## src/rtl/packed_mac_int_x2_if.sv

```systemverilog
// ---------------------------------------------------------------------------
// packed_mac_int_x2_if
//
// Purpose: groups the sample stream and the result stream of the two-lane
// packed multiply-accumulate so that fetch logic, the MAC and the adder
// tree can be wired with a single connection.
//
// Parameters:
//   DW    signed operand width of a, b, c
//   ACCW  width of the two window sums
//
// Signals:
//   clear      synchronous flush of pipeline, window counter, accumulators
//   in_valid   a, b, c carry a sample this cycle
//   a, b       signed weights of lane A and lane B
//   c          signed activation shared by both lanes
//   out_valid  one-cycle pulse, a window has completed
//   out_ac     signed window sum of a*c
//   out_bc     signed window sum of b*c
//   busy       samples in flight or a window partially accumulated
//
// Modports:
//   master  the producer/consumer side (drives samples, reads results)
//   slave   the MAC itself
// ---------------------------------------------------------------------------
interface packed_mac_int_x2_if #(
    parameter int DW   = 4,
    parameter int ACCW = 16
);
    logic                   clear;
    logic                   in_valid;
    logic signed [DW-1:0]   a;
    logic signed [DW-1:0]   b;
    logic signed [DW-1:0]   c;
    logic                   out_valid;
    logic signed [ACCW-1:0] out_ac;
    logic signed [ACCW-1:0] out_bc;
    logic                   busy;

    modport master (
        output clear,
        output in_valid,
        output a,
        output b,
        output c,
        input  out_valid,
        input  out_ac,
        input  out_bc,
        input  busy
    );

    modport slave (
        input  clear,
        input  in_valid,
        input  a,
        input  b,
        input  c,
        output out_valid,
        output out_ac,
        output out_bc,
        output busy
    );
endinterface

```

## src/rtl/packed_mac_int_x2.sv

```systemverilog
// ---------------------------------------------------------------------------
// packed_mac_int_x2
//
// Purpose: two-lane packed multiply-accumulate. Two signed weights a and b
// share one signed activation c. Each accepted sample is packed into a
// single operand (a * 2^(2*DW) + b), multiplied by c on one multiplier, and
// the product is split back into the exact lane products a*c and b*c. Both
// lanes are accumulated over LEN valid samples and the pair of window sums
// is presented with a one-cycle out_valid pulse. There is no backpressure
// and full-rate back-to-back windows run without bubbles.
//
// Pipeline (one register stage each):
//   S1  input capture
//   S2  packed multiply
//   S3  split and borrow correction
//   S4  accumulate, window counting
//   A sample accepted at edge t is accumulated at edge t+3; if it closes a
//   window the result registers appear at edge t+4.
//
// Parameters:
//   DW    signed operand width (4 or 8)
//   LEN   valid samples per window (>= 1)
//   ACCW  accumulator/output width, at least 2*DW + clog2(LEN); sums wrap
//         modulo 2^ACCW
//
// Ports:
//   clk    rising-edge clock
//   rst_n  asynchronous active-low reset
//   bus    packed_mac_int_x2_if slave modport (samples in, window sums out)
// ---------------------------------------------------------------------------
module packed_mac_int_x2 #(
    parameter int DW   = 4,
    parameter int LEN  = 9,
    parameter int ACCW = 16
) (
    input  logic                  clk,
    input  logic                  rst_n,
    packed_mac_int_x2_if.slave    bus
);

    // Lane b occupies the low 2*DW bits of the packed product, lane a sits
    // above it.
    localparam int S   = 2 * DW;
    // a*2^S + b can fall one step below the 3*DW signed range (a and b both
    // at their most negative), so the packed operand carries one spare bit.
    localparam int PW  = 3 * DW + 1;
    localparam int QW  = 4 * DW;
    localparam int PRW = 2 * DW;
    localparam int CW  = (LEN > 1) ? $clog2(LEN) : 1;

    localparam logic [CW-1:0] CNT_LAST = CW'(LEN - 1);
    localparam logic [CW-1:0] CNT_ONE  = CW'(1);

    // ------------------------------------------------------------------
    // Stage registers
    // ------------------------------------------------------------------
    logic                    s1_valid;
    logic signed [DW-1:0]    s1_a;
    logic signed [DW-1:0]    s1_b;
    logic signed [DW-1:0]    s1_c;

    logic                    s2_valid;
    logic signed [QW-1:0]    s2_q;

    logic                    s3_valid;
    logic signed [PRW-1:0]   s3_ac;
    logic signed [PRW-1:0]   s3_bc;

    logic [CW-1:0]           cnt;
    logic signed [ACCW-1:0]  acc_ac;
    logic signed [ACCW-1:0]  acc_bc;
    logic                    done;

    logic                    out_valid_q;
    logic signed [ACCW-1:0]  out_ac_q;
    logic signed [ACCW-1:0]  out_bc_q;

    // ------------------------------------------------------------------
    // Combinational datapath between stages
    // ------------------------------------------------------------------
    logic signed [PW-1:0]    packed_op;
    logic signed [QW-1:0]    packed_prod;
    logic        [PRW-1:0]   split_bc;
    logic        [PRW-1:0]   split_hi;
    logic        [PRW-1:0]   split_ac;
    logic signed [ACCW-1:0]  ext_ac;
    logic signed [ACCW-1:0]  ext_bc;
    logic                    cnt_is_first;
    logic                    cnt_is_last;

    // Packed operand: a shifted into the upper field, b sign-extended into
    // the lower field. Negative b borrows one from the a field, which the
    // split stage undoes.
    assign packed_op = (PW'(s1_a) <<< S) + PW'(s1_b);

    // The true packed product always fits in 4*DW signed bits, so a plain
    // 4*DW multiply is exact.
    assign packed_prod = QW'(packed_op) * QW'(s1_c);

    // Low field is b*c exactly. The high field is a*c minus one whenever
    // b*c is negative; adding the sign bit of b*c restores a*c.
    assign split_bc = s2_q[PRW-1:0];
    assign split_hi = s2_q[QW-1:S];
    assign split_ac = split_hi + {{(PRW-1){1'b0}}, split_bc[PRW-1]};

    // Lane products are sign-extended to the accumulator width.
    assign ext_ac = ACCW'(s3_ac);
    assign ext_bc = ACCW'(s3_bc);

    assign cnt_is_first = (cnt == '0);
    assign cnt_is_last  = (cnt == CNT_LAST);

    // ------------------------------------------------------------------
    // S1: capture the incoming sample. A sample presented together with
    // clear is dropped.
    // ------------------------------------------------------------------
    always_ff @(posedge clk or negedge rst_n) begin
        if (!rst_n) begin
            s1_valid <= 1'b0;
            s1_a     <= '0;
            s1_b     <= '0;
            s1_c     <= '0;
        end else begin
            s1_valid <= bus.in_valid & ~bus.clear;
            if (bus.in_valid) begin
                s1_a <= bus.a;
                s1_b <= bus.b;
                s1_c <= bus.c;
            end
        end
    end

    // ------------------------------------------------------------------
    // S2: packed multiply.
    // ------------------------------------------------------------------
    always_ff @(posedge clk or negedge rst_n) begin
        if (!rst_n) begin
            s2_valid <= 1'b0;
            s2_q     <= '0;
        end else begin
            s2_valid <= s1_valid & ~bus.clear;
            if (s1_valid) begin
                s2_q <= packed_prod;
            end
        end
    end

    // ------------------------------------------------------------------
    // S3: split the packed product into the two lane products.
    // ------------------------------------------------------------------
    always_ff @(posedge clk or negedge rst_n) begin
        if (!rst_n) begin
            s3_valid <= 1'b0;
            s3_ac    <= '0;
            s3_bc    <= '0;
        end else begin
            s3_valid <= s2_valid & ~bus.clear;
            if (s2_valid) begin
                s3_ac <= split_ac;
                s3_bc <= split_bc;
            end
        end
    end

    // ------------------------------------------------------------------
    // S4: window counter and accumulators. The first sample of a window
    // loads the accumulator rather than adding, which lets the next window
    // start in the same cycle the previous result is registered. done marks
    // that the accumulator now holds a complete window.
    // ------------------------------------------------------------------
    always_ff @(posedge clk or negedge rst_n) begin
        if (!rst_n) begin
            cnt    <= '0;
            acc_ac <= '0;
            acc_bc <= '0;
            done   <= 1'b0;
        end else if (bus.clear) begin
            cnt    <= '0;
            acc_ac <= '0;
            acc_bc <= '0;
            done   <= 1'b0;
        end else begin
            done <= s3_valid & cnt_is_last;
            if (s3_valid) begin
                if (cnt_is_first) begin
                    acc_ac <= ext_ac;
                    acc_bc <= ext_bc;
                end else begin
                    acc_ac <= acc_ac + ext_ac;
                    acc_bc <= acc_bc + ext_bc;
                end
                if (cnt_is_last) begin
                    cnt <= '0;
                end else begin
                    cnt <= cnt + CNT_ONE;
                end
            end
        end
    end

    // ------------------------------------------------------------------
    // Result registers. The sums hold until the next window completes and
    // survive clear; only reset zeroes them.
    // ------------------------------------------------------------------
    always_ff @(posedge clk or negedge rst_n) begin
        if (!rst_n) begin
            out_valid_q <= 1'b0;
            out_ac_q    <= '0;
            out_bc_q    <= '0;
        end else if (bus.clear) begin
            out_valid_q <= 1'b0;
        end else begin
            out_valid_q <= done;
            if (done) begin
                out_ac_q <= acc_ac;
                out_bc_q <= acc_bc;
            end
        end
    end

    assign bus.out_valid = out_valid_q;
    assign bus.out_ac    = out_ac_q;
    assign bus.out_bc    = out_bc_q;

    // busy covers samples still travelling S1..S3 and a partially filled
    // window; the final S4-to-output hop is not included.
    assign bus.busy = (cnt != '0) | s1_valid | s2_valid | s3_valid;

endmodule

```

## src/flat_wrapper.sv

```systemverilog
// flat-port wrapper written by rule: the top's interface ports become plain ports
module packed_mac_int_x2_flat 
#(
    parameter int DW   = 4,
    parameter int LEN  = 9,
    parameter int ACCW = 16
)
  (clk, rst_n, bus_clear, bus_in_valid, bus_a, bus_b, bus_c, bus_out_valid, bus_out_ac, bus_out_bc, bus_busy);
  packed_mac_int_x2_if #(.DW(DW), .ACCW(ACCW)) bus_i ();
  input  logic clk;
  input  logic rst_n;
  input wire logic [$bits(bus_i.clear)-1:0] bus_clear;
  input wire logic [$bits(bus_i.in_valid)-1:0] bus_in_valid;
  input wire logic [$bits(bus_i.a)-1:0] bus_a;
  input wire logic [$bits(bus_i.b)-1:0] bus_b;
  input wire logic [$bits(bus_i.c)-1:0] bus_c;
  output wire logic [$bits(bus_i.out_valid)-1:0] bus_out_valid;
  output wire logic [$bits(bus_i.out_ac)-1:0] bus_out_ac;
  output wire logic [$bits(bus_i.out_bc)-1:0] bus_out_bc;
  output wire logic [$bits(bus_i.busy)-1:0] bus_busy;
  assign bus_i.clear = bus_clear;
  assign bus_i.in_valid = bus_in_valid;
  assign bus_i.a = bus_a;
  assign bus_i.b = bus_b;
  assign bus_i.c = bus_c;
  assign bus_out_valid = bus_i.out_valid;
  assign bus_out_ac = bus_i.out_ac;
  assign bus_out_bc = bus_i.out_bc;
  assign bus_busy = bus_i.busy;
  packed_mac_int_x2 #(.DW(DW), .LEN(LEN), .ACCW(ACCW)) u_core (.clk(clk), .rst_n(rst_n), .bus(bus_i));
endmodule
```

## config.mk

```make
export PLATFORM = asap7
export DESIGN_NAME = packed_mac_int_x2_flat
export DESIGN_NICKNAME = d
export VERILOG_FILES = /design/src/rtl/packed_mac_int_x2_if.sv /design/src/rtl/packed_mac_int_x2.sv /design/src/flat_wrapper.sv
export SDC_FILE = /design/constraint.sdc
export NUM_CORES = 1
export LEC_CHECK = 0
export BUFFER_PORTS_ARGS = -buffer_cell BUFx2_ASAP7_75t_R
export CAP_MARGIN = 15
export CORE_MARGIN = 1
export CORE_UTILIZATION = 50
export CORNER = TC
export CTS_CLUSTER_SIZE = 40
export DETAILED_ROUTE_END_ITERATION = 10
export PLACE_DENSITY = 0.69
export SYNTH_ARGS = -nofsm -noshare
export SYNTH_HDL_FRONTEND = slang
export SYNTH_SLANG_ARGS = --single-unit
```

## constraint.sdc

```tcl
# times in ps, capacitances in fF
create_clock -name clk -period 810 [get_ports clk]
set_input_delay 81 -clock clk [delete_from_list [all_inputs] [get_ports clk]]
set_output_delay 81 -clock clk [all_outputs]
set_load 2 [all_outputs]
```

## asap7_excerpts/config.mk

```make
# Excerpt of asap7/config.mk
# A value set with ?= is a default, which the design's own settings replace.
export DONT_USE_CELLS          = *x1p*_ASAP7* *xp*_ASAP7*
export DONT_USE_CELLS          += SDF* ICG*
export IO_PLACER_H             ?= M4
export IO_PLACER_V             ?= M5
export MIN_ROUTING_LAYER       ?= M2
export MIN_CLK_ROUTING_LAYER   ?= M4
export MAX_ROUTING_LAYER       ?= M7
```

## asap7_excerpts/tech.lef

```lef
# Excerpt of asap7/lef/asap7_tech_1x_201209.lef
LAYER M1
  TYPE ROUTING ;
  DIRECTION VERTICAL ;
  PITCH 0.036 ;
  WIDTH 0.018 ;
END M1
LAYER M2
  TYPE ROUTING ;
  DIRECTION HORIZONTAL ;
  WIDTH 0.018 ;
  PITCH 0.045 0.036 ;
END M2
LAYER M3
  TYPE ROUTING ;
  DIRECTION VERTICAL ;
  PITCH 0.036 ;
  WIDTH 0.018 ;
END M3
LAYER M4
  TYPE ROUTING ;
  DIRECTION HORIZONTAL ;
  PITCH 0.048 ;
  WIDTH 0.024 ;
END M4
LAYER M5
  TYPE ROUTING ;
  DIRECTION VERTICAL ;
  PITCH 0.048 ;
  WIDTH 0.024 ;
END M5
LAYER M6
  TYPE ROUTING ;
  DIRECTION HORIZONTAL ;
  PITCH 0.064 ;
  WIDTH 0.032 ;
END M6
LAYER M7
  TYPE ROUTING ;
  DIRECTION VERTICAL ;
  PITCH 0.064 ;
  WIDTH 0.032 ;
  TYPE ROUTING ;
  DIRECTION VERTICAL ;
END M7
# Excerpt of asap7/lef/asap7sc7p5t_28_R_1x_220121a.lef
SITE asap7sc7p5t
  CLASS CORE ;
  SIZE 0.054 BY 0.270 ;
END asap7sc7p5t
```

## asap7_excerpts/setRC.tcl

```tcl
# Excerpt of asap7/setRC.tcl
# kohm/um and fF/um, for estimates until the routed wires are extracted.
set_layer_rc -layer M2 -resistance 4.62311E-02 -capacitance 1.84542E-01
set_layer_rc -layer M3 -resistance 3.63251E-02 -capacitance 1.53955E-01
set_layer_rc -layer M4 -resistance 2.03083E-02 -capacitance 1.89434E-01
set_layer_rc -layer M5 -resistance 1.93005E-02 -capacitance 1.71593E-01
set_layer_rc -layer M6 -resistance 1.18619E-02 -capacitance 1.76146E-01
set_layer_rc -layer M7 -resistance 1.25311E-02 -capacitance 1.47030E-01
set_wire_rc -signal -resistance 3.23151E-02 -capacitance 1.73323E-01
set_wire_rc -clock -resistance 5.13971E-02 -capacitance 1.44549E-01
```

## asap7_excerpts/cells.lib

```liberty
/* Excerpt of the cell library that the flow read, with its values unchanged. It holds, for a
   selection of cell families, the type with the most instances after synthesis of the first run. It
   also covers part of the worst setup path after synthesis of the first run. Delay tables are given
   for some arcs of that path, cut to the rows and columns near its slews and loads. Where several
   tables fit an arc's edges, the slowest sets its delay; tables that set no delay on this path are
   left out. All files have the units and conditions of the first. Everything else is left out. */
/* asap7/lib/NLDM/asap7sc7p5t_AO_RVT_TT_nldm_211120.lib.gz */
library (asap7sc7p5t_AO_RVT_TT_nldm_211120) {
  delay_model : table_lookup;
  capacitive_load_unit (1,ff);
  leakage_power_unit : "1pW";
  time_unit : "1ps";
  voltage_unit : "1V";
  nom_temperature : 25;
  nom_voltage : 0.7;
  operating_conditions (PVT_0P7V_25C) {
    process : 1;
    temperature : 25;
    voltage : 0.7;
  }
  lu_table_template (delay_template_7x7_x1) {
    variable_1 : input_net_transition;
    variable_2 : total_output_net_capacitance;
  }
  cell (AO21x1_ASAP7_75t_R) {
    area : 0.08748;
    leakage_power () {
      value : 121.333;
    }
    pin (Y) {
      direction : output;
      function : "(A1 * A2) + (B)";
      max_capacitance : 46.08;
      timing () {
        related_pin : "A2";
        timing_sense : positive_unate;
        timing_type : combinational;
        cell_fall (delay_template_7x7_x1) {
          index_1 ("40, 80");
          index_2 ("1.44, 2.88");
          values ( \
            "31.4172, 36.8163", \
            "38.3814, 43.853" \
          );
        }
      }
    }
    pin (A1) {
      direction : input;
      capacitance : 0.556025;
      rise_capacitance : 0.556025;
      fall_capacitance : 0.547479;
    }
    pin (A2) {
      direction : input;
      capacitance : 0.57002;
      rise_capacitance : 0.57002;
      fall_capacitance : 0.56961;
    }
    pin (B) {
      direction : input;
      capacitance : 0.570737;
      rise_capacitance : 0.56451;
      fall_capacitance : 0.570737;
    }
  }
}
/* asap7/lib/NLDM/asap7sc7p5t_INVBUF_RVT_TT_nldm_220122.lib.gz */
library (asap7sc7p5t_INVBUF_RVT_TT_nldm_211120) {
  lu_table_template (delay_template_7x7_x1) {
    variable_1 : input_net_transition;
    variable_2 : total_output_net_capacitance;
  }
  cell (BUFx3_ASAP7_75t_R) {
    area : 0.08748;
    pin (Y) {
      direction : output;
      function : "A";
      max_capacitance : 92.16;
      timing () {
        related_pin : "A";
        timing_sense : positive_unate;
        timing_type : combinational;
        cell_fall (delay_template_7x7_x1) {
          index_1 ("20, 40, 80");
          index_2 ("5.76, 11.52, 23.04");
          values ( \
            "27.9728, 34.4761, 47.1618", \
            "34.4179, 41.1153, 53.6814", \
            "43.3931, 50.3196, 63.009" \
          );
        }
      }
    }
    pin (A) {
      direction : input;
      capacitance : 0.62959;
      rise_capacitance : 0.62959;
      fall_capacitance : 0.629566;
    }
  }
  cell (INVx1_ASAP7_75t_R) {
    area : 0.04374;
    leakage_power () {
      value : 51.1588;
    }
    pin (Y) {
      direction : output;
      function : "!A";
      max_capacitance : 46.08;
      timing () {
        related_pin : "A";
        timing_sense : negative_unate;
        timing_type : combinational;
        cell_fall (delay_template_7x7_x1) {
          index_1 ("40, 80");
          index_2 ("1.44, 2.88");
          values ( \
            "17.8226, 24.5832", \
            "23.7179, 33.1966" \
          );
        }
      }
    }
    pin (A) {
      direction : input;
      capacitance : 0.619928;
      rise_capacitance : 0.619928;
      fall_capacitance : 0.619647;
    }
  }
}
/* asap7/lib/NLDM/asap7sc7p5t_OA_RVT_TT_nldm_211120.lib.gz */
library (asap7sc7p5t_OA_RVT_TT_nldm_211120) {
  cell (OA21x2_ASAP7_75t_R) {
    area : 0.10206;
    leakage_power () {
      value : 177.822;
    }
    pin (Y) {
      direction : output;
      function : "(A1 * B) + (A2 * B)";
      max_capacitance : 92.16;
    }
    pin (A1) {
      direction : input;
      capacitance : 0.554684;
      rise_capacitance : 0.547145;
      fall_capacitance : 0.554684;
    }
    pin (A2) {
      direction : input;
      capacitance : 0.584891;
      rise_capacitance : 0.583924;
      fall_capacitance : 0.584891;
    }
    pin (B) {
      direction : input;
      capacitance : 0.572654;
      rise_capacitance : 0.572654;
      fall_capacitance : 0.565111;
    }
  }
}
/* asap7/lib/NLDM/asap7sc7p5t_SEQ_RVT_TT_nldm_220123.lib */
library (asap7sc7p5t_SEQ_RVT_TT_nldm_220123) {
  cell (DFFASRHQNx1_ASAP7_75t_R) {
    area : 0.37908;
    leakage_power () {
      value : 288.555;
    }
    pin (QN) {
      direction : output;
      function : "IQN";
      max_capacitance : 46.08;
    }
    pin (CLK) {
      direction : input;
      capacitance : 0.462899;
      rise_capacitance : 0.462899;
      fall_capacitance : 0.461096;
    }
    pin (D) {
      direction : input;
      capacitance : 0.561679;
      rise_capacitance : 0.561679;
      fall_capacitance : 0.558755;
    }
    pin (RESETN) {
      direction : input;
      capacitance : 0.73979;
      rise_capacitance : 0.73979;
      fall_capacitance : 0.737324;
    }
    pin (SETN) {
      direction : input;
      capacitance : 1.07945;
      rise_capacitance : 1.07724;
      fall_capacitance : 1.07945;
    }
    ff (IQN,IQNN) {
      clear : "!SETN";
      clocked_on : "CLK";
      next_state : "!D";
      preset : "!RESETN";
    }
  }
}
/* asap7/lib/NLDM/asap7sc7p5t_SIMPLE_RVT_TT_nldm_211120.lib.gz */
library (asap7sc7p5t_SIMPLE_RVT_TT_nldm_211120) {
  lu_table_template (delay_template_7x7_x1) {
    variable_1 : input_net_transition;
    variable_2 : total_output_net_capacitance;
  }
  cell (FAx1_ASAP7_75t_R) {
    area : 0.20412;
    pin (CON) {
      direction : output;
      function : "(!A * !B) + (!A * !CI) + (!B * !CI)";
      max_capacitance : 46.08;
      timing () {
        related_pin : "CI";
        timing_sense : negative_unate;
        timing_type : combinational;
        when : "(!A * B)";
        cell_rise (delay_template_7x7_x1) {
          index_1 ("5, 10, 20");
          index_2 ("0.72, 1.44, 2.88, 5.76");
          values ( \
            "18.5292, 24.3588, 35.7799, 58.4032", \
            "20.0723, 25.8776, 37.3081, 60.1437", \
            "23.0903, 28.9828, 40.3977, 63.193" \
          );
        }
      }
    }
    pin (SN) {
      direction : output;
      function : "(A * B * !CI) + (A * !B * CI) + (!A * B * CI) + (!A * !B * !CI)";
      max_capacitance : 46.08;
    }
    pin (A) {
      direction : input;
      capacitance : 1.82696;
      rise_capacitance : 1.82329;
      fall_capacitance : 1.82696;
    }
    pin (B) {
      direction : input;
      capacitance : 1.99671;
      rise_capacitance : 1.99586;
      fall_capacitance : 1.99671;
    }
    pin (CI) {
      direction : input;
      capacitance : 1.49446;
      rise_capacitance : 1.4923;
      fall_capacitance : 1.49446;
    }
  }
  cell (NAND2x1_ASAP7_75t_R) {
    area : 0.08748;
    leakage_power () {
      value : 91.2355;
    }
    pin (Y) {
      direction : output;
      function : "(!A) + (!B)";
      max_capacitance : 46.08;
    }
    pin (A) {
      direction : input;
      capacitance : 0.990183;
      rise_capacitance : 0.990183;
      fall_capacitance : 0.953971;
    }
    pin (B) {
      direction : input;
      capacitance : 0.990331;
      rise_capacitance : 0.988843;
      fall_capacitance : 0.990331;
    }
  }
  cell (NOR2x1_ASAP7_75t_R) {
    area : 0.08748;
    pin (Y) {
      direction : output;
      function : "(!A * !B)";
      max_capacitance : 46.08;
      timing () {
        related_pin : "A";
        timing_sense : negative_unate;
        timing_type : combinational;
        cell_fall (delay_template_7x7_x1) {
          index_1 ("10, 20, 40");
          index_2 ("1.44, 2.88, 5.76");
          values ( \
            "12.9493, 17.715, 27.2421", \
            "16.4268, 21.2972, 30.6636", \
            "21.9899, 28.065, 37.7846" \
          );
        }
      }
    }
    pin (A) {
      direction : input;
      capacitance : 1.00136;
      rise_capacitance : 0.963743;
      fall_capacitance : 1.00136;
    }
    pin (B) {
      direction : input;
      capacitance : 1.01718;
      rise_capacitance : 1.01718;
      fall_capacitance : 1.01471;
    }
  }
}
```

== Cells and area after synthesis of the first run, for the excerpt's cell types ==
{| class="wikitable"
|+ Instances and area
! cell !! count !! area of all instances (sq um)
|-
| INVx1 || 129 || 5.642
|-
| DFFASRHQNx1 || 117 || 44.352
|-
| NAND2x1 || 97 || 8.486
|-
| OA21x2 || 82 || 8.369
|-
| AO21x1 || 79 || 6.911
|-
| NOR2x1 || 68 || 5.949
|-
| FAx1 || 25 || 5.103
|-
| BUFx3 || 11 || 0.962
|-
| types not in the excerpt (40) || 415 || 46.554
|-
| all cells || 1023 || 132.328
|}

== Slew, load and delay along the worst setup path after synthesis of the first run ==
Ideal clock, no wire load.

* Kind: register to register
* Clock arrival at the launching flip-flop: 0.0 ps

{| class="wikitable"
|+ Arcs
! cell !! pins !! edge in and out !! input transition (ps) !! load capacitance (fF) !! cell delay (ps) !! output arrival (ps)
|-
| DFFASRHQNx1 || CLK->QN || rise->fall || 0.0 || 2.46 || 62.8 || 62.8
|-
| BUFx3 || A->Y || fall->fall || 35.1 || 6.45 || 33.6 || 96.4
|-
| INVx1 || A->Y || fall->rise || 19.5 || 4.44 || 27.1 || 123.6
|-
| AND2x2 || A->Y || rise->rise || 42.0 || 1.49 || 27.4 || 151.0
|-
| FAx1 || CI->CON || rise->fall || 13.3 || 2.51 || 27.4 || 178.3
|-
| FAx1 || CON->SN || fall->rise || 45.3 || 1.21 || 26.6 || 205.0
|-
| INVx1 || A->Y || rise->fall || 49.3 || 2.77 || 26.0 || 231.0
|-
| XNOR2x2 || A->Y || fall->rise || 29.4 || 0.94 || 33.6 || 264.6
|-
| XNOR2x2 || B->Y || rise->fall || 11.2 || 1.49 || 36.1 || 300.7
|-
| FAx1 || CI->CON || fall->rise || 12.2 || 2.00 || 31.0 || 331.6
|-
| FAx1 || CON->SN || rise->fall || 56.4 || 1.59 || 27.1 || 358.8
|-
| INVx1 || A->Y || fall->rise || 43.2 || 0.96 || 17.9 || 376.6
|-
| NOR2x1 || A->Y || rise->fall || 20.1 || 1.83 || 17.8 || 394.4
|-
| FAx1 || A->CON || fall->rise || 19.7 || 2.62 || 38.9 || 433.3
|-
| FAx1 || B->CON || rise->fall || 67.0 || 2.15 || 42.6 || 475.9
|-
| AO21x1 || A2->Y || fall->fall || 49.7 || 2.09 || 35.6 || 511.5
|-
| AOI22x1 || B2->Y || fall->rise || 19.7 || 1.45 || 18.9 || 530.3
|-
| AO211x2 || A1->Y || rise->rise || 35.3 || 1.82 || 37.5 || 567.8
|-
| AOI221x1 || A2->Y || rise->fall || 15.0 || 0.55 || 16.8 || 584.7
|-
| OR3x1 || B->Y || fall->fall || 22.7 || 1.29 || 34.4 || 619.1
|-
| AO32x1 || A2->Y || fall->fall || 15.9 || 0.57 || 30.1 || 649.2
|-
| OR4x1 || D->Y || fall->fall || 11.1 || 0.56 || 37.0 || 686.2
|}

* Data arrival time: 686.2 ps
* Required time: 801.5 ps
* Setup slack: 115.4 ps

==> results of run 1 <==
[report_power, final]
group          total, mW  switching (mW)  internal, mW  leakage (nW)
logic              0.269           0.134         0.135          78.4
clock network      0.188          0.0715         0.116          7.17
registers          0.201          0.0375         0.163          19.4
[layout by cell type, fill, tap and decap left out, types with 22 or more instances in the layout]
master and count:
OR3x1 47, FAx1 25, INVx1 129, NOR2x1 68, AO21x1 79, BUFx2 51
AND2x2 47, OA21x2 82, NAND2x1 97, TIEHIx1 117, DFFASRHQNx1 117, AND3x1 22
XNOR2x2 27
[state kept, by name (all words and copies together) (netlist names)]
register              cells
u_core.s2_q              16
u_core.s1_c               4
u_core.done               1
u_core.acc_ac            16
u_core.s2_valid           1
u_core.s3_bc              8
u_core.bus.out_valid      1
u_core.bus.out_ac        16
u_core.s3_ac              8
u_core.cnt                4
u_core.s1_valid           1
u_core.acc_bc            16
u_core.s1_b               4
u_core.bus.out_bc        16
u_core.s1_a               4
u_core.s3_valid           1
[routing by layer]
metal  track usage (%)  wire (um)
M2                19.7        907
M3                18.1       1210
M4                1.68        148
M5                1.86         44
M6                   0          0
M7                   0          0
[synthesized netlist by cell type, types with 14 or more instances]
cell type	number	share of area [%]
XNOR2x2	27	3.3
INVx1	129	4.3
NOR2x1	68	4.5
DFFASRHQNx1	117	34
OA211x2	21	1.9
OR3x1	47	3.1
OAI21x1	21	1.9
BUFx2	62	3.4
OR2x2	21	1.4
AND3x1	22	1.5
OR4x1	14	1.1
AOI21x1	16	1.4
XOR2x2	16	1.9
AO21x1	79	5.2
OA21x2	82	6.3
NAND2x1	97	6.4
AND2x2	47	3.1
FAx1	25	3.9
[logic make-up (layout without fill, tap and decap cells)]
kind of cell	Yosys count	count (layout)	share of synthesized area, %
AO/OA/AOI/OAI	284	284	24.4
AND/OR/NAND/NOR	337	337	23.1
buffers and inverters	204	221	8.61
flip-flops	117	117	33.5
XOR/XNOR	45	45	5.48
other	1	117	0.0331
adder cells (fa/ha/maj)	35	35	4.85
[cell type report]
type | instances | area (um2) | area share [%]
multi-input combinational | 701 | 76.5 | 52.9
sequential | 117 | 44.4 | 30.6
inverter | 129 | 5.64 | 3.90
tie | 117 | 5.12 | 3.54
timing repair buffer | 61 | 4.64 | 3.20
clock buffer | 25 | 4.55 | 3.14
tap | 118 | 3.44 | 2.38
clock inverter | 6 | 0.481 | 0.332
[metrics by stage]
stage | instance area (um2) | setup slack (ps)
2_1_floorplan | 137 | 115
3_3_place_gp | 140 | 117
3_5_place_dp | 140 | 102
4_1_cts | 145 | 95.2
5_1_grt | 145 | 63.4
6_report | 145 | 98.8
[how the worst min path moves through the flow]
stage	depth (start not counted)	slack, ps	end	startpoint
2_1_floorplan	1	57	u_core.s2_q[0]	u_core.s2_q[0]
3_3_place_gp	1	68	u_core.s2_q[0]	u_core.s2_q[0]
3_5_place_dp	1	68	u_core.s2_q[0]	u_core.s2_q[0]
4_1_cts	2	14	u_core.s1_a[1]	bus_a[1]
5_1_grt	2	10	u_core.s1_c[0]	bus_c[0]
6_report	2	16	u_core.s1_c[2]	bus_c[2]
==> run metrics, run 1 <==
Peak VDD IR=1.66 mV; total number of vias=9101; HP Class=primary input to flip-flop; Slew Limit Fails=0; RePlAce Congestion=0.547; Mapped Avg Cell Area=0.129 um2; Most Frequent Cell on Critical Path=FAx1; Die Wd=18.3 um; setup TNS=0 ps; Post-Syn Area=132 um2; synthesized flop and latch total=117; RSZ-0062 raised after global routing=false; critical path's slowest cell=DFFASRHQNx1; HPWL Detailed=1.63 mm; Detailed Routing Iterations Pass 1=4; post-CTS sizing=0; vias per cell=7.14; number of global-route vias before repair=8243; skew final=6.76 ps; # rows=59; dpl cells=1243; Cell variety after synth=48; htree depth=4; Layout area overhead=9.40%; Slew @ Worst Pin=234 ps; CTS tree=built; largest net degree at the start of global routing=69; CP Capture Type=flip-flop; FF-to-FF setup slack=99 ps; Pwr Total=0.658 mW; crit path buf inv count=2; Clock Latency Late Sink=84 ps; Hold WS=15.7 ps; WP depth=17; final hold vios=0; Post-CTS Setup Bufs=0; Worst EP required=883 ps; # IOs=50; Crit. Startpoint=u_core.s1_b[2]; Final #Nets=1185; Inserted Clock Buffers=17; minimum clock period after layout=711 ps; PortBufs=49; fin util=56.1%; ys async rst share=100%; Slew HR=26.9%; Diodes inserted=0; post-route ant nets=0; final std cells w/o fill=1274; Starting Density=51.3%; Max-cap violations=0; FF-to-FF path depth=17; sequential-to-total area share from yosys stat=33.5%; Pleak=105 nW; Iteration-0 DRC Markers=212; worst r2r src=u_core.s1_b[2]; kind of critical path=flip-flop to flip-flop; Max Buffers Root-to-Sink=2; Ys Warns=1; fillers=1443; total track usage=8.52%; Worst path max stage delay=88 ps; status=completed; f_max=1410 MHz; core area=258 um2; cells along the critical path=NOR2x1 > FAx1 > INVx1 > XNOR2x2 > XNOR2x2 > FAx1 > INVx1 > NOR2x1 > FAx1 > FAx1 > AO21x1 > AOI22x1 > AO211x2 > AOI221x1 > OR3x1 > AO32x1 > OR4x1; CTS Sinks=117; Main synth FF type=DFFASRHQNx1; CTS clock-pin slew for the worst setup and hold paths=16 ps; CTS Root Cell=BUFx4; CP Capture Point=u_core.s2_q[14]; CP top delay family=adder cells; share of cells above drive strength 1=29.0%; Post-Route WL=2.31 mm; Power Dens Cells=4550 nW/um2; hold buffers post-CTS=0; R2R Path End=u_core.s2_q[14]; global-route wire length before repair=3.88 mm; crit path max fanout=7; arrival time worst endpoint=784 ps; Synth Instances=1023; crit path launch type=flip-flop; Die Area=334 um2; gr ovfl total=0; Die H=18.3 um; # setup viols final=0; crit share post-route=87.8%; DRC=0; WL per Instance=1.82 um
Note: power is estimated with default switching activity, not from simulation.
==> run 2, diff against run 1 <==
--- a/config.mk
+++ b/config.mk
@@ -12,7 +12,7 @@
 export CORNER = TC
 export CTS_CLUSTER_SIZE = 40
 export DETAILED_ROUTE_END_ITERATION = 10
-export PLACE_DENSITY = 0.69
+export PLACE_DENSITY = 0.68
 export SYNTH_ARGS = -nofsm -noshare
 export SYNTH_HDL_FRONTEND = slang
 export SYNTH_SLANG_ARGS = --single-unit
==> run 2 against run 1 <==
  * Design area up 0.10%
  * First-iteration DRC count down 8.0%
  * Non-clock buffer count unchanged
  * Sequential power about the same
  * Clock power up 3%
  * Power up 0.80%
  * Flip-flop and latch count unchanged
  * Setup slack worse by 3.6 ps
  * Die area unchanged
  * Largest power group unchanged
  * Highest routed layer unchanged
==> run metrics, run 2 (synthesis gave the netlist of run 1 again) <==
status=completed; post-route ant nets=0 (unchanged); post-layout instance area=145 um2 (+0.10%); Iteration-0 DRC Markers=195 (-8.0%); # setup viols final=0 (unchanged); crit share post-route=88.2% (+0.44 points); CTS Sinks=117 (unchanged); post-CTS sizing=0 (unchanged); M4 Usage GRT=1.80% (+0.12 points); htree depth=4 (unchanged); Slew HR=19.8% (-7.1 points); Cell Area, Placed=140 um2 (unchanged); gr ovfl total=0 (unchanged); Post-Route WL=2.29 mm (-0.91%); Die H=18.3 um (unchanged); Slew Limit Fails=0 (unchanged); register cell area after layout=44.4 um2 (unchanged); fillers=1391 (-3.6%); Pleak=105 nW (+0.34%); arrival time worst endpoint=786 ps (+2 ps); setup TNS=0 ps (unchanged); Die Area=334 um2 (unchanged); RSZ-0062 raised after global routing=false; largest net degree at the start of global routing=74 (+7.2%); WL per Instance=1.80 um (-0.91%); Final #Nets=1185 (unchanged); number of global-route vias before repair=8147 (-1.2%); skew final=9.42 ps (+2.66 ps); Layout area overhead=9.51%; dpl cells=1243 (unchanged); CTS tree=built; Starting Density=51.3% (unchanged); vias per cell=7.07 (-0.99%); crit path max fanout=7 (unchanged); M3 usage=17.7% (-0.46 points); Final Worst Setup Slack=95.3 ps (-3.56 ps); Max Buffers Root-to-Sink=2 (unchanged); HPWL Detailed=1.62 mm (-0.64%); fin util=56.2% (+0.057 points); Peak VDD IR=1.69 mV (+2.4%); hold buffers post-CTS=0 (unchanged); minimum clock period after layout=715 ps (+3.56 ps); GRT M2 Usage=19.8% (+0.13 points); pre-CTS setup slack=108 ps (+5.81 ps); HP Class=primary input to flip-flop; DRC=0 (unchanged); share of cells above drive strength 1=29.0% (unchanged); Power Dens Cells=4580 nW/um2 (+0.70%); total track usage=8.39% (-0.13 points); most common cell after layout, fill and taps aside=INVx1; Die Wd=18.3 um (unchanged); Clock Latency Late Sink=85 ps (about the same); most frequent cells in the layout=INVx1, DFFASRHQNx1, TIEHIx1; RePlAce Congestion=0.565 (+3.3%); Pwr Total=0.663 mW (+0.80%); Detailed Routing Iterations Pass 1=4 (unchanged); core area=258 um2 (unchanged); crit path launch type=flip-flop; CTS Root Cell=BUFx4; PortBufs=49 (unchanged); final std cells w/o fill=1274 (unchanged); Worst EP required=882 ps (about the same); Inserted Clock Buffers=17 (unchanged); Post-CTS Setup Bufs=0 (unchanged); CTS clock-pin slew for the worst setup and hold paths=15 ps (about the same); # IOs=50 (unchanged); footprint of the multi-input gates=76.5 um2 (unchanged); final hold vios=0 (unchanged); Hold WS=14.7 ps (-1.06 ps); Diodes inserted=0 (unchanged); Max-cap violations=0 (unchanged); Slew @ Worst Pin=257 ps (+22.8 ps); kind of critical path=flip-flop to flip-flop; CP Capture Type=flip-flop; global-route wire length before repair=3.83 mm (-1.2%); global route hottest layer=M2; f_max=1400 MHz (-0.50%); total number of vias=9011 (-0.99%); # rows=59 (unchanged)
-- run 2: cell count changes in the layout (fill, tap and decap cells not counted), sizes merged --
cell / change
BUF: +1
INV: -1
-- run 2: final cells by class --
class / instances / share of cell area (%)
flip-flops and latches: 117 / 30.6
repair buffers: 61 / 3.20
inverters: 129 / 3.89
well taps: 118 / 2.37
multi-input cells: 701 / 52.8
tie cells: 117 / 3.53
clock buffers: 26 / 3.28
clock inverters: 5 / 0.292
-- run 2: per-layer routing --
metal  part of all wire [%]  wire length (um)  vias up
M7                        0                 0        -
M6                        0                 0        0
M5                      1.2                28        0
M4                      6.2               141       34
M3                       52              1200      374
M2                       40               923     5101
M1                        -                 -     3502
-- run 2: where the power goes --
group	switching, mW	leakage [nW]	internal [mW]
Clock	0.0725	7.43	0.121
Combinational	0.134	78.5	0.135
Sequential	0.0378	19.4	0.163
Total	0.244	105	0.419
-- run 2: worst max-delay path, cell delays in order, from the launching register on --
cell	delay, ps
DFFASRHQNx1	89
NOR2x1	32
FAx1	72
INVx1	30
XNOR2x2	41
XNOR2x2	30
FAx1	58
INVx1	21
NOR2x1	19
FAx1	41
FAx1	45
AO21x1	37
AOI22x1	20
AO211x2	39
AOI221x1	18
OR3x1	36
AO32x1	31
OR4x1	38
-- run 2: final timing paths --
| check | from | end | slack, ps | cells past startpoint |
|---|---|---|---|---|
| worst max-delay path | u_core.s1_b[2] | u_core.s2_q[14] | 95 | 17 |
| worst min-delay path | bus_a[2] | u_core.s1_a[2] | 15 | 2 |
| worst max register to register | u_core.s1_b[2] | u_core.s2_q[14] | 95 | 17 |
| worst min register to register | u_core.s2_q[0] | u_core.s3_bc[0] | 64 | 1 |
| max in group asynchronous | rst_n | u_core.acc_bc[11] | 596 | 2 |
| min in group asynchronous | rst_n | u_core.s1_a[1] | 24 | 1 |
